### src/rtl/usb_mem_pkg.sv
// usb_mem_pkg
//   Shared definitions for the USB packet-memory bus arbiter:
//   arbiter state encoding, requester ids and the bus word-address width.
package usb_mem_pkg;

    // Arbiter states. LOCK0/LOCK1 are only reachable when the
    // USB_MEM_ARB_LOCK_EN build option is defined.
    typedef enum logic [1:0] {
        ARB   = 2'd0,
        LOCK0 = 2'd1,
        LOCK1 = 2'd2
    } arb_state_e;

    // Requester ids (also the value carried by the response tag).
    localparam logic ID_CPU = 1'b0;
    localparam logic ID_DMA = 1'b1;

    // Bus-side word address width (byte address bits [9:2]).
    localparam int MEM_AW = 8;

endpackage

### src/rtl/usb_mem_arb_lock.sv
// usb_mem_arb_lock
//   Locked-burst state machine for usb_mem_arbiter. Tracks which requester
//   (if any) owns the bus and how many beats it has taken, and tells the
//   grant logic when the owner must give way to a waiting peer.
//   Only built when USB_MEM_ARB_LOCK_EN is defined.
//
// Ports
//   clk, rst_n      clock, asynchronous active-low reset
//   avalid[1:0]     request valid per requester (bit N = mN)
//   alock[1:0]      lock request per requester
//   grant[1:0]      one-hot accept issued by the top this cycle
//   lock_active     1 while in LOCK0/LOCK1
//   lock_id         owner id while lock_active
//   force_release   owner hit MAX_BURST and the other requester is waiting
//   state           current FSM state (debug visibility)
module usb_mem_arb_lock
    import usb_mem_pkg::*;
#(
    parameter int unsigned MAX_BURST = 16
) (
    input  logic       clk,
    input  logic       rst_n,
    input  logic [1:0] avalid,
    input  logic [1:0] alock,
    input  logic [1:0] grant,
    output logic       lock_active,
    output logic       lock_id,
    output logic       force_release,
    output arb_state_e state
);

    localparam logic [7:0] MAX_CNT = 8'(MAX_BURST);

    arb_state_e state_q, state_d;
    logic [7:0] cnt_q, cnt_d;

    assign state         = state_q;
    assign lock_active   = (state_q != ARB);
    assign lock_id       = (state_q == LOCK1) ? ID_DMA : ID_CPU;
    assign force_release = lock_active && (cnt_q == MAX_CNT) && avalid[~lock_id];

    always_ff @(posedge clk or negedge rst_n) begin
        if (!rst_n) begin
            state_q <= ARB;
            cnt_q   <= 8'd0;
        end else begin
            state_q <= state_d;
            cnt_q   <= cnt_d;
        end
    end

    always_comb begin
        state_d = state_q;
        cnt_d   = cnt_q;
        case (state_q)
            ARB: begin
                if (grant[0] && alock[0]) begin
                    state_d = LOCK0;
                    cnt_d   = 8'd1;
                end else if (grant[1] && alock[1]) begin
                    state_d = LOCK1;
                    cnt_d   = 8'd1;
                end
            end
            LOCK0, LOCK1: begin
                // Any cycle the owner does not take a locked beat ends the
                // lock: it dropped avalid, released alock, or was forced out.
                if (grant[lock_id] && alock[lock_id]) begin
                    // Saturate so an uncontended owner can stream forever.
                    cnt_d = (cnt_q == MAX_CNT) ? cnt_q : cnt_q + 8'd1;
                end else begin
                    state_d = ARB;
                    cnt_d   = 8'd0;
                end
            end
            default: begin
                state_d = ARB;
                cnt_d   = 8'd0;
            end
        endcase
    end

endmodule

### src/rtl/usb_mem_arbiter.sv
// usb_mem_arbiter
//   Shares the 32-bit bus port of the USB packet memory between the CPU bus
//   slave (m0) and the endpoint DMA engine (m1). One access per cycle,
//   round-robin between simultaneous requesters, optional locked bursts.
//   Each accepted access is tagged so the memory's fixed one-cycle response
//   is steered back to the requester that issued it.
//
// Build option
//   USB_MEM_ARB_LOCK_EN  enables LOCK0/LOCK1, the burst counter and the
//                        MAX_BURST forced release. Undefined: alock ignored,
//                        pure round-robin.
//
// Handshake: a requester raises mN_avalid with stable fields and holds them
//   until mN_aready is seen high in the same cycle; that cycle is the
//   transfer. The memory never stalls, so s_avalid is exactly the OR of the
//   two aready outputs, and s_bvalid arrives exactly one cycle later.
//
// Ports
//   clk, rst_n                        clock, asynchronous active-low reset
//   mN_avalid/awe/aaddr/adata/astrb   request from requester N
//   mN_alock                          hold grant after this beat
//   mN_aready                         request N accepted this cycle
//   mN_bvalid, mN_bdata               response to requester N
//   s_avalid/awe/aaddr/adata/astrb    request to the memory
//   s_bvalid, s_bdata                 memory response
//   dbg_state                         arbiter state for debug visibility
module usb_mem_arbiter
    import usb_mem_pkg::*;
#(
    parameter int unsigned MAX_BURST = 16
) (
    input  logic              clk,
    input  logic              rst_n,
    input  logic              m0_avalid,
    output logic              m0_aready,
    input  logic              m0_awe,
    input  logic [MEM_AW-1:0] m0_aaddr,
    input  logic [31:0]       m0_adata,
    input  logic [3:0]        m0_astrb,
    input  logic              m0_alock,
    output logic              m0_bvalid,
    output logic [31:0]       m0_bdata,
    input  logic              m1_avalid,
    output logic              m1_aready,
    input  logic              m1_awe,
    input  logic [MEM_AW-1:0] m1_aaddr,
    input  logic [31:0]       m1_adata,
    input  logic [3:0]        m1_astrb,
    input  logic              m1_alock,
    output logic              m1_bvalid,
    output logic [31:0]       m1_bdata,
    output logic              s_avalid,
    output logic              s_awe,
    output logic [MEM_AW-1:0] s_aaddr,
    output logic [31:0]       s_adata,
    output logic [3:0]        s_astrb,
    input  logic              s_bvalid,
    input  logic [31:0]       s_bdata,
    output arb_state_e        dbg_state
);

    logic [1:0] avalid;
    logic [1:0] grant;
    logic       rr_q;        // id of the last granted requester
    logic       tag_q;       // id owning the response due this cycle
    logic       inflight_q;  // a response is due this cycle
    logic       lock_active;
    logic       lock_id;
    logic       force_release;

    assign avalid = {m1_avalid, m0_avalid};

`ifdef USB_MEM_ARB_LOCK_EN
    usb_mem_arb_lock #(
        .MAX_BURST (MAX_BURST)
    ) u_lock (
        .clk           (clk),
        .rst_n         (rst_n),
        .avalid        (avalid),
        .alock         ({m1_alock, m0_alock}),
        .grant         (grant),
        .lock_active   (lock_active),
        .lock_id       (lock_id),
        .force_release (force_release),
        .state         (dbg_state)
    );
`else
    logic unused_lock;
    assign unused_lock   = ^{m0_alock, m1_alock, MAX_BURST[0]};
    assign lock_active   = 1'b0;
    assign lock_id       = ID_CPU;
    assign force_release = 1'b0;
    assign dbg_state     = ARB;
`endif

    // Grant: the lock owner wins unless it is idle or being forced out, in
    // which case the other requester may take this same cycle. Otherwise
    // a tie goes to the requester that was not granted last.
    always_comb begin
        grant = 2'b00;
        if (lock_active) begin
            if (avalid[lock_id] && !force_release) begin
                grant[lock_id] = 1'b1;
            end else if (avalid[~lock_id]) begin
                grant[~lock_id] = 1'b1;
            end
        end else if (&avalid) begin
            grant[~rr_q] = 1'b1;
        end else begin
            grant = avalid;
        end
    end

    assign m0_aready = grant[0];
    assign m1_aready = grant[1];
    assign s_avalid  = |grant;

    always_comb begin
        s_awe   = 1'b0;
        s_aaddr = '0;
        s_adata = 32'd0;
        s_astrb = 4'd0;
        if (grant[0]) begin
            s_awe   = m0_awe;
            s_aaddr = m0_aaddr;
            s_adata = m0_adata;
            s_astrb = m0_astrb;
        end else if (grant[1]) begin
            s_awe   = m1_awe;
            s_aaddr = m1_aaddr;
            s_adata = m1_adata;
            s_astrb = m1_astrb;
        end
    end

    always_ff @(posedge clk or negedge rst_n) begin
        if (!rst_n) begin
            rr_q       <= ID_DMA;
            tag_q      <= ID_CPU;
            inflight_q <= 1'b0;
        end else begin
            if (s_avalid) begin
                rr_q <= grant[1];
            end
            tag_q      <= grant[1];
            inflight_q <= s_avalid;
        end
    end

    // A response with nothing in flight (e.g. one issued before a reset)
    // is dropped here.
    assign m0_bvalid = s_bvalid && inflight_q && (tag_q == ID_CPU);
    assign m1_bvalid = s_bvalid && inflight_q && (tag_q == ID_DMA);
    assign m0_bdata  = s_bdata;
    assign m1_bdata  = s_bdata;

endmodule
### config.mk
export PLATFORM = ihp-sg13g2
export DESIGN_NAME = usb_mem_arbiter
export DESIGN_NICKNAME = d
export VERILOG_FILES = /design/src/rtl/usb_mem_pkg.sv /design/src/rtl/usb_mem_arb_lock.sv /design/src/rtl/usb_mem_arbiter.sv
export SDC_FILE = /design/constraint.sdc
export NUM_CORES = 1
export LEC_CHECK = 0
export ABC_AREA = 1
export CORE_AREA = 20 20 83 86
export CTS_BUF_LIST = sg13g2_buf_4 sg13g2_buf_8 sg13g2_buf_16
export CTS_CLUSTER_DIAMETER = 30
export DETAILED_ROUTE_END_ITERATION = 7
export DIE_AREA = 0 0 103 106
export DONT_BUFFER_PORTS = 1
export PLACE_DENSITY = 0.79
export SLEW_MARGIN = 40
export SYNTH_ARGS = -nofsm -noshare
export SYNTH_HDL_FRONTEND = slang
export SYNTH_SLANG_ARGS = --single-unit
export TNS_END_PERCENT = 5
### constraint.sdc
create_clock -name clk -period 0.8 [get_ports clk]
set_input_delay 0.04 -clock clk [delete_from_list [all_inputs] [get_ports clk]]
set_output_delay 0.04 -clock clk [all_outputs]
set_load 0.01 [all_outputs]
# Word-level counts from Yosys, hierarchy flattened
# Cells that the tools add are included.
[op_classes] mux=11 bitwise=2 n_lt_le_gt_ge=2 reduce_logical=6
[op_table] cell="$mux 32" count=2
[op_table] cell="$mux 8" count=2
[op_table] cell="$mux 4" count=2
[op_table] cell="$logic_and 1x1->1" count=4
[op_table] cell="$mux 1" count=3
[op_table] cell="$lt 1x2->1 const B" count=1
[op_table] cell="$mux 2" count=1
[op_table] cell="$not 1->1" count=2
[op_table] cell="$reduce_and 2->1" count=1
[op_table] cell="$reduce_or 2->1" count=1
[op_table] cell="$demux 1 s1" count=1
[op_table] cell="$ge 1x1->1 const B" count=1
[word_totals] register_bits=3 input_bits=129 output_inout_bits=116 elab_cells=24

# Longest topological paths before layout
# Gate-level depths: netlist (run 1).
[depth] depth_word=8 mapped_depth=6 mapped_depth_nobuf=4

# Least setup slack after synthesis (run 1)
# OpenSTA, ideal clock, no wires.
[synth_timing] kind="register -> register" from="register rr_q" to="register rr_q" arrival_ns=0.487 period_less_slack_ns=0.613 setup_ns=0.127 path_slack_ns=0.187 required_time_ns=0.673 path_buffers=2 stages_incl_launch_ff=6 cell_sequence="dfrbpq_1 -> inv_4 -> nand2_2 -> buf_8 -> buf_16 -> o21ai_1"
[synth_via] elab_chain_cells=7 elab_cells_between_ends=8 cone_classes="2 x order compare; 3 x mux; 1 x bitwise; 2 x reduce/logical"
[synth_lines] item="start: declaration" line_no="usb_mem_arbiter.sv:64" rtl="logic rr_q;"
[synth_lines] item="start signal: assignment" line_no="usb_mem_arbiter.sv:143" rtl="rr_q <= grant[1];"
[synth_lines] item="$not 1->1 (*)" line_no="usb_mem_arbiter.sv:108" rtl="grant[~rr_q] = 1'b1;"
[synth_lines] item="$lt 1x2->1 (implied by the code) or $ge 1x1->1 (tied branches)" line_no="usb_mem_arbiter.sv:108"
[synth_lines] item="$logic_and 1x1->1 (implied by the code)" line_no="usb_mem_arbiter.sv:108"
[synth_lines] item="$mux 1 (implied by the code)" line_no="usb_mem_arbiter.sv:108"
[synth_lines] item="$demux 1 s1 (*)" line_no="usb_mem_arbiter.sv:108"
[synth_lines] item="$mux 2 (*)" line_no="usb_mem_arbiter.sv:107" rtl="end else if (&avalid) begin"
[synth_lines] item="$reduce_or 2->1" line_no="usb_mem_arbiter.sv:116" rtl="assign s_avalid = |grant;"
# Every way passes the cells marked *; elsewhere a longest branch is shown, timed or not.
# A chain may end at the register's enable or synchronous reset.

# Worst setup path in the final report (run 1)
[layout_timing] from="register rr_q" to="output s_adata[26]"
[layout_via] elab_chain_cells=8 elab_cells_between_ends=9 cone_classes="2 x order compare; 5 x mux; 1 x bitwise; 1 x reduce/logical"
[layout_lines] item="$not 1->1 (*)" line_no="usb_mem_arbiter.sv:108"
[layout_lines] item="$lt 1x2->1 (implied by the code) or $ge 1x1->1 (tied branches)" line_no="usb_mem_arbiter.sv:108"
[layout_lines] item="$logic_and 1x1->1 (implied by the code)" line_no="usb_mem_arbiter.sv:108"
[layout_lines] item="$mux 1 (implied by the code)" line_no="usb_mem_arbiter.sv:108"
[layout_lines] item="$demux 1 s1 (*)" line_no="usb_mem_arbiter.sv:108"
[layout_lines] item="$mux 2 (*)" line_no="usb_mem_arbiter.sv:107"
[layout_lines] item="$mux 32" line_no="usb_mem_arbiter.sv:128" rtl="end else if (grant[1]) begin"
[layout_lines] item="$mux 32 (*)" line_no="usb_mem_arbiter.sv:123" rtl="if (grant[0]) begin"
[layout_lines] item="end: declaration" line_no="usb_mem_arbiter.sv:55" rtl="output logic [31:0] s_adata,"
# Marked as above.

==> metrics.md, run 1 <==
| Metric | Value |
|---|---|
| Drt pass-1 iters | `5` |
| CTS Buffer Depth | `2` |
| Routed len/inst | `40.5 µm` |
| Final Hold Viols | `1` |
| Synth Warn # | `1` |
| Final Cycle Share | `103%` |
| Crit path kind | `reg2out` |
| Area grow syn2layout | `-10.8%` |
| Cell area after layout | `2090 µm²` |
| Slew HR | `94.0%` |
| Synthesized area | `2350 µm²` |
| Max-fanout violation count | `0` |
| First-pass GRT wire length | `9.95 mm` |
| Biggest area consumer among synthesized cells | `nand3_1` |
| Worst slew pin tran | `0.151 ns` |
| DRC errors left | `0` |
| RSZ-0062 raised after global routing | `true` |
| CP Capture Type | `output pin` |
| Remaining antenna violation count | `0` |
| CTS clock-pin slew for the worst setup and hold paths | `0.03 ns` |
| Worst path cell trace | `inv_4, nand2_2, buf_8, buf_2, nand3_1, nand2_2` |
| Post-Synthesis Cells | `237` |
| Most common cell after layout, fill and taps aside | `nand3_1` |
| Gr usage total | `8.48%` |
| FF-to-FF End | `rr_q$_DFFE_PN1P_` |
| Avg Inst Size Synth | `9.90 µm²` |
| First DRT Iteration DRCs | `70` |
| Layout Nets | `311` |
| Die Y-Extent | `106 µm` |
| Most common cell on crit path | `nand2_2` |
| Vias/cell | `7.35` |
| Peak VDD IR | `2.12 mV` |
| Cell area power density | `475 nW/µm²` |
| Vias in the first global route | `1245` |
| Die W | `103 µm` |
| Final WS setup | `-0.0278 ns` |
| Crit path DAT | `0.79 ns` |
| Data required, critical path | `0.76 ns` |
| Type of origin of the critical path | `register` |
| Grt ovf | `0` |
| # setup viols final | `19` |
| Min Hold Slack | `-0.00241 ns` |
| FF-to-FF path depth | `5` |
| Placer Congestion | `0.664` |
| Placed Area | `1560 µm²` |
| I/O Pins | `245` |
| Most frequent cells in the layout | `90 x nand3_1, 45 x nand2_2, 11 x buf_8, 6 x buf_2, 4 x nand2_1` |
| CTS H-Tree Depth | `1` |
| Synth top area share | `34.8%` |
| Yosys reg bits | `3` |
| # diodes | `0` |
| Lkg Pwr | `123 nW` |
| Crit path time final | `0.828 ns` |
| R2r setup slk | `0.17 ns` |
| Clock skew | `0.0000227 ns` |
| Total wire length | `7.33 mm` |
| Die Area | `10900 µm²` |
| Largest stage delay on the critical path | `0.21 ns` |
| Clk Latency, worst-skew pair | `0.15 ns` |
| Crit path max fanout | `6` |
| DPL Wire Length | `5.79 mm` |
| Pins Over Slew Limit | `0` |
| Fmax | `1210 MHz` |
| Clock buffer count from CTS | `3` |
| Fraction of layout cells with a size suffix above 1 | `38.7%` |
| Max Cap Viol | `0` |
| Placement Rows | `16` |
| Synth top area cells | `nand3_1 35%, buf_1 21%, nand2_1 15%` |
| Core area | `3770 µm²` |
| Largest net degree at the start of global routing | `50` |
| Number of antenna violations at the first check in global routing | `0` |
| Clk sinks | `3` |
| Register area share after synthesis | `6.26%` |
| Starting density of the core | `62.2%` |
| Filler cells | `221` |
| Tapcell Cnt | `0` |
| WHS Path Cells | `2` |
| Worst path slowest cell | `dfrbpq_2` |
| Vias | `1331` |
| Cell variety after synth | `16` |
| Worst reg2reg startpoint | `rr_q$_DFFE_PN1P_` |
| Finished Layout Cells | `181` |
| Failing checks | `hold timing, setup timing` |
| Status | `finished with violations` |
| Placed Cells | `170` |
| Hold Path Class | `in2reg` |
| Hold-critical path endpoint | `tag_q$_DFF_PN0_` |
| CTS tree | `done` |
| Root buffer cell | `buf_4` |
| Placement Setup Slack | `0.0143 ns` |
| Hold_sp | `m1_avalid` |
| I/O Buffers | `0` |
cells by family (layout without fill, tap and decap cells):
group                  Yosys count  after routing  synth area share, %
AND/OR/NAND/NOR                141            141                 51.0
flip-flops                       3              3                 6.26
buffers and inverters           89             32                 41.3
AO/OA/AOI/OAI                    3              3                 1.16
other                            1              2                0.309
worst max-delay path, delay by kind of cell, from the launching register on:
family	cells	cell delay [ns]
and+or+nand+nor	3	0.23
buffers and inverters	3	0.20
DFF	1	0.21
worst max path at each step:
stage                                   to        startpoint  slack [ns]  depth (start not counted)
after floorplan           rr_q$_DFFE_PN1P_  rr_q$_DFFE_PN1P_        0.19                          5
after global placement          s_adata[5]  rr_q$_DFFE_PN1P_        0.03                          6
after detailed placement        s_adata[8]  rr_q$_DFFE_PN1P_        0.01                          6
after CTS                      s_adata[14]  rr_q$_DFFE_PN1P_       -0.02                          5
after global routing           s_adata[26]  rr_q$_DFFE_PN1P_       -0.07                          6
final                          s_adata[26]  rr_q$_DFFE_PN1P_       -0.03                          6
metal layers:
layer,routed length (µm),global-route usage [%]
Metal3,3150,12.7
Metal5,41,0
Metal2,3860,21.5
Metal4,282,1.15
power by group:
part	switching (W)	total (W)	internal [W]
combinational	0.000309	0.000583	0.000274
clock	0.0000478	0.000187	0.000140
sequential	0.00000758	0.000224	0.000216
total	0.000364	0.000995	0.000630
state kept, by name, summed over array words and instances, names as in the netlist:
signal,count
rr_q,1
inflight_q,1
tag_q,1
synth_stat cells:
cell type and count:
buf_8 8, buf_2 2, a21oi_1 2, buf_4 5
nor2_1 1, buf_1 67, nor2b_1 1, inv_4 1
nand2_1 47, inv_1 2, dfrbpq_1 3, buf_16 4
o21ai_1 1, nand2_2 2, nand3_1 90, tielo 1
stage by stage:
stage / power, W / setup TNS, ns / util, %
after CTS: 0.000955 / -0.0967 / 53.5
after global routing: 0.00106 / -1.90 / 55.5
final: 0.000995 / -0.160 / 55.5
after floorplan: 0.000785 / 0 / -
after global placement: 0.000593 / 0 / 41.4
after detailed placement: 0.000600 / 0 / 41.4
what timing repair did:
| action | 4_1_cts | 5_1_grt |
|---|---|---|
| hold buffers | 3 | 0 |
| setup buffers | 3 | 1 |
| hold endpoints to repair | 5 | 0 |
| setup endpoints to repair | 41 | 43 |
| pin swaps | 9 | 33 |
| resized for setup | 69 | 8 |
layout make-up:
type                            instances  area (µm²)  area share (%)
Multi-Input combinational cell        144        1380            66.1
Timing Repair Buffer                   25         475            22.7
Sequential cell                         3         149            7.11
Clock buffer                            3        43.5            2.08
Inverter                                3        21.8            1.04
Tie cell                                2        14.5           0.693
Clock inverter                          1        5.44           0.260
(Power assumes the default switching activity.)
==> inputs of run 2 (changes only) <==
--- a/config.mk
+++ b/config.mk
@@ -13,6 +13,8 @@
 export DIE_AREA = 0 0 103 106
 export DONT_BUFFER_PORTS = 1
 export PLACE_DENSITY = 0.79
+export RECOVER_POWER = 100
+export SKIP_LAST_GASP = 1
 export SLEW_MARGIN = 40
 export SYNTH_ARGS = -nofsm -noshare
 export SYNTH_HDL_FRONTEND = slang
==> run 2 against run 1 <==
The run still ends with hold timing, setup timing unresolved. Power is 1.5% lower. Setup slack better by 0.0050 ns. Via count is 3.2% lower. Critical path depth is 1 lower. First-iteration DRC count is 11% higher. Count of clock-buffer cells in the layout stayed put. Worst hold slack worse by 0.00098 ns. Highest routed layer is now Metal4. Sequential power hardly changed. Combinational power is 3% lower. Sequential cell count stayed put.
==> metrics.md, run 2 (synthesized netlist as in run 1, its figures left out) <==
| Metric | Value |
|---|---|
| Crit path kind | `reg2out` |
| Failing checks | `hold timing, setup timing` |
| Final core occ | `54.2%` |
| Most frequent cells in the layout | `90 x nand3_1, 38 x nand2_2, 13 x buf_8, 11 x nand2_1, 4 x buf_2` |
| Root buffer cell | `buf_4` |
| Total wire length | `7.28 mm` |
| WHS Path Cells | `2` |
| I/O Buffers | `0` |
| CP Capture Type | `output pin` |
| Clk Latency, worst-skew pair | `0.15 ns` |
| Slew HR | `94.0%` |
| First-pass GRT wire length | `9.42 mm` |
| Data required, critical path | `0.76 ns` |
| Crit path DAT | `0.78 ns` |
| Grt ovf | `0` |
| Pins Over Slew Limit | `0` |
| CTS tree | `done` |
| Routed len/inst | `40.5 µm` |
| Die Y-Extent | `106 µm` |
| DRC errors left | `0` |
| Fmax | `1220 MHz` |
| Number of antenna violations at the first check in global routing | `0` |
| Remaining antenna violation count | `0` |
| Min Hold Slack | `-0.00338 ns` |
| # setup viols final | `30` |
| Placer Congestion | `0.664` |
| Lkg Pwr | `125 nW` |
| Die Area | `10900 µm²` |
| Cell area power density | `479 nW/µm²` |
| Clock skew | `0.0000227 ns` |
| Crit path time final | `0.823 ns` |
| I/O Pins | `245` |
| Status | `finished with violations` |
| Vias/cell | `7.16` |
| CTS Buffer Depth | `2` |
| Max Cap Viol | `0` |
| First DRT Iteration DRCs | `78` |
| Vias | `1289` |
| Crit path max fanout | `7` |
| Area grow syn2layout | `-12.8%` |
| DPL Wire Length | `5.79 mm` |
| Starting density of the core | `62.2%` |
| Vias in the first global route | `1199` |
| Hold Path Class | `in2reg` |
| Fraction of layout cells with a size suffix above 1 | `33.9%` |
| Tapcell Cnt | `0` |
| FF-to-FF path depth | `5` |
| Most common cell after layout, fill and taps aside | `nand3_1` |
| # diodes | `0` |
| Drt pass-1 iters | `4` |
| Total power | `0.000980 W` |
| CTS H-Tree Depth | `1` |
| Final Hold Viols | `1` |
| Layout Nets | `310` |
| Die W | `103 µm` |
| Worst slew pin tran | `0.149 ns` |
| Type of origin of the critical path | `register` |
| Gr usage total | `7.99%` |
| Final Cycle Share | `103%` |
| Final WS setup | `-0.0229 ns` |
| Clock buffer count from CTS | `3` |
| Largest net degree at the start of global routing | `50` |
| Peak VDD IR | `1.61 mV` |
| Largest regs | `inflight_q (1), rr_q (1), tag_q (1)` |
| Max-fanout violation count | `0` |
| Core area | `3770 µm²` |
| CTS clock-pin slew for the worst setup and hold paths | `0.03 ns` |
| Clk sinks | `3` |
| RSZ-0062 raised after global routing | `true` |
| Placement Rows | `16` |
## run 2: area by class of cell
type / count / area (µm²)
multi-input combinational: 144 / 1350
fill: 225 / 1730
clock inverter: 1 / 5.44
timing repair buffer: 24 / 459
inverter: 3 / 21.8
clock buffer: 3 / 43.5
sequential: 3 / 149
tie: 2 / 14.5
## run 2: per-stage QoR
step | area (µm²) | cells | setup TNS (ns) | setup slack [ns] | hold WS [ns]
final | 2050 | 180 | -0.291 | -0.0229 | -0.00338
after global routing | 2050 | 180 | -2.17 | -0.0660 | 0.0327
after CTS | 1930 | 180 | -0.279 | -0.0192 | 0.0118
after detailed placement | 1560 | 170 | 0 | 0.0143 | 0.0801
after global placement | 1560 | 170 | 0 | 0.0347 | 0.0801
after floorplan | 2350 | 238 | 0 | 0.187 | 0.137
## run 2: path summary, 6_finish.rpt
kind / start / endpoint / slack [ns]
max: rr_q$_DFFE_PN1P_ / s_adata[29] / -0.02
min: m1_avalid / tag_q$_DFF_PN0_ / -0.003
max reg2reg: rr_q$_DFFE_PN1P_ / rr_q$_DFFE_PN1P_ / 0.16
min reg2reg: rr_q$_DFFE_PN1P_ / rr_q$_DFFE_PN1P_ / 0.40
max in group asynchronous: rst_n / inflight_q$_DFF_PN0_ / 0.37
min in group asynchronous: rst_n / rr_q$_DFFE_PN1P_ / 0.41
## run 2: critical path, cell delays in order, from the launching register on
cell and delay [ns]:
dfrbpq_2 0.21, nand2_2 0.10, buf_8 0.11, buf_8 0.08, nand3_1 0.05, nand2_2 0.08
## run 2: timing repair
item,CTS,global route
pin swaps,9,14
endpoints found under the setup margin,41,43
endpoints found under the hold margin,5,0
hold buffers,3,0
cloned,0,0
setup buffers,3,0
resized for setup,44,24
## run 2: per-layer routing
metal   routed length [µm]  share of wire, %  GRT usage (%)
Metal2                3850                53           19.2
Metal3                3200                44           12.7
Metal4                 229               3.1           1.15
Metal5                   0                 0              0
## run 2: report_power, final
| part | internal [W] | switching (W) | total [W] |
|---|---|---|---|
| registers | 0.000216 | 0.00000763 | 0.000224 |
| clock network | 0.000140 | 0.0000482 | 0.000188 |
| logic | 0.000265 | 0.000303 | 0.000568 |
==> inputs of run 3 (changes only) <==
--- a/config.mk
+++ b/config.mk
@@ -6,11 +6,11 @@
 export NUM_CORES = 1
 export LEC_CHECK = 0
 export ABC_AREA = 1
-export CORE_AREA = 20 20 83 86
+export CORE_AREA = 18 18 81 84
 export CTS_BUF_LIST = sg13g2_buf_4 sg13g2_buf_8 sg13g2_buf_16
 export CTS_CLUSTER_DIAMETER = 30
 export DETAILED_ROUTE_END_ITERATION = 7
-export DIE_AREA = 0 0 103 106
+export DIE_AREA = 0 0 99 102
 export DONT_BUFFER_PORTS = 1
 export PLACE_DENSITY = 0.79
 export RECOVER_POWER = 100
==> run 3 against run 2 <==
The run ends with setup timing unresolved. Routed wire length is 11% lower. Die area is 7.5% lower. Non-clock buffer count is 5 higher. Power is 0.93% lower. Setup slack better by 0.0033 ns. Clock power hardly changed. Sequential power hardly changed. Final area is 0.53% higher. Critical path depth is 1 higher. Sequential cell count stayed put. First-iteration DRC count is 32% lower. Maximum frequency is 0.40% higher.
==> metrics.md, run 3 (synthesized netlist as in run 1, its figures left out) <==
| Metric | Value |
|---|---|
| Status | `finished with violations` |
| Failing checks | `setup timing` |
| Vias/cell | `6.75` |
| FF-to-FF path depth | `4` |
| R2r setup slk | `0.17 ns` |
| Final WS setup | `-0.0195 ns` |
| Routed len/inst | `35.1 µm` |
| Crit path time final | `0.820 ns` |
| Clk sinks | `3` |
| Clock buffer count from CTS | `3` |
| Die W | `99 µm` |
| Largest net degree at the start of global routing | `50` |
| Crit path kind | `reg2out` |
| Cell area power density | `472 nW/µm²` |
| Total wire length | `6.49 mm` |
| CP Capture Type | `output pin` |
| CTS clock-pin slew for the worst setup and hold paths | `0.03 ns` |
| Setup TNS Final | `-0.248 ns` |
| Worst path cell trace | `inv_4, nand2_2, buf_8, buf_8, nand3_1, nand2_2` |
| Data required, critical path | `0.76 ns` |
| Die Y-Extent | `102 µm` |
| Clock skew | `0.00124 ns` |
| Clk Latency, worst-skew pair | `0.15 ns` |
| Sequential cell area | `149 µm²` |
| DPL Wire Length | `5.29 mm` |
| Die Area | `10100 µm²` |
| Most frequent cells in the layout | `90 x nand3_1, 34 x nand2_2, 15 x nand2_1, 13 x buf_1, 8 x buf_8` |
| Worst slew pin tran | `0.138 ns` |
| Max-fanout violation count | `0` |
| Placer Congestion | `0.605` |
| Crit-path leading delay family | `simple AND/OR/NAND/NOR gates` |
| Buf/Inv on CP | `3` |
| Pins Over Slew Limit | `0` |
| Vias in the first global route | `1221` |
| Multi-input logic area | `1340 µm²` |
| # setup viols final | `30` |
| CTS H-Tree Depth | `1` |
| Vias | `1249` |
| Crit path DAT | `0.78 ns` |
| Placement Rows | `17` |
| Largest regs | `inflight_q (1), rr_q (1), tag_q (1)` |
| Area grow syn2layout | `-12.3%` |
| Peak VDD IR | `4.88 mV` |
| Crit path max fanout | `8` |
| First DRT Iteration DRCs | `53` |
| # diodes | `0` |
| Fmax | `1220 MHz` |
| Remaining antenna violation count | `0` |
| Largest stage delay on the critical path | `0.21 ns` |
| Max Cap Viol | `0` |
| Layout Nets | `315` |
| DRC errors left | `0` |
| RSZ-0062 raised after global routing | `true` |
| Lkg Pwr | `139 nW` |
| Tapcell Cnt | `0` |
| Core area | `4010 µm²` |
| Fraction of layout cells with a size suffix above 1 | `28.6%` |
| Critical path depth | `6` |
| Final Cycle Share | `102%` |
| First-pass GRT wire length | `9.16 mm` |
| Worst reg2reg startpoint | `rr_q$_DFFE_PN1P_` |
| Type of origin of the critical path | `register` |
| CTS Buffer Depth | `2` |
| Final Hold Viols | `0` |
| Total power | `0.000970 W` |
| Slew HR | `94.5%` |
| CTS tree | `done` |
| Grt ovf | `0` |
| Filler cells | `245` |
| Gr usage total | `8.21%` |
| Starting density of the core | `58.5%` |
| Critical Path End | `s_adata[10]` |
| Worst path slowest cell | `dfrbpq_2` |
| I/O Pins | `245` |
| Crit path from | `rr_q$_DFFE_PN1P_` |
| Root buffer cell | `buf_4` |
| I/O Buffers | `0` |
| Hold Path Class | `in2reg` |
| FF-to-FF End | `rr_q$_DFFE_PN1P_` |
| Most common cell after layout, fill and taps aside | `nand3_1` |
| Number of antenna violations at the first check in global routing | `0` |
| Drt pass-1 iters | `4` |
## run 3: worst min path at each step
stage                     start                   end  slack [ns]  cells past startpoint
CTS                   m0_avalid       tag_q$_DFF_PN0_       0.009                      1
detailed placement  s_bdata[19]          m0_bdata[19]        0.08                      0
global placement    s_bdata[19]          m0_bdata[19]        0.08                      0
finish                m0_avalid       tag_q$_DFF_PN0_       0.006                      1
floorplan                 rst_n  inflight_q$_DFF_PN0_        0.14                      0
global route          m0_avalid       tag_q$_DFF_PN0_        0.02                      1
## run 3: stage by stage
stage	cells	setup slack (ns)	hold slack [ns]	util, %	cell area [µm²]
after global placement	168	0.0182	0.0801	38.5	1540
after CTS	180	-0.0386	0.00904	48.6	1950
after global routing	185	-0.0774	0.0178	51.3	2060
final	185	-0.0195	0.00646	51.3	2060
after floorplan	238	0.187	0.137	-	2350
after detailed placement	168	0.00734	0.0801	38.5	1540
## run 3: what timing repair did
| action | 4_1_cts | 5_1_grt |
|---|---|---|
| hold buffers | 2 | 0 |
| endpoints found under the setup margin | 43 | 45 |
| resized for setup | 53 | 6 |
| cloned | 0 | 0 |
| pin swaps | 9 | 3 |
| setup buffers | 6 | 5 |
| endpoints found under the hold margin | 4 | 0 |
## run 3: layer usage
metal	global-route usage [%]	wire, µm
Metal5	0	0
Metal4	0.423	214
Metal3	11.0	2450
Metal2	22.7	3830
## run 3: area by class of cell
class / count / area share (%)
clock buffers: 3 / 2.12
clock inverters: 1 / 0.265
inverters: 3 / 1.06
multi-input cells: 144 / 65.1
flip-flops and latches: 3 / 7.23
tie cells: 2 / 0.705
repair buffers: 29 / 23.5
## run 3: power breakdown
part	internal (W)	switching, W	total, W
clock network	0.000140	0.0000459	0.000186
logic	0.000265	0.000296	0.000561
registers	0.000216	0.00000756	0.000224
total	0.000621	0.000349	0.000970
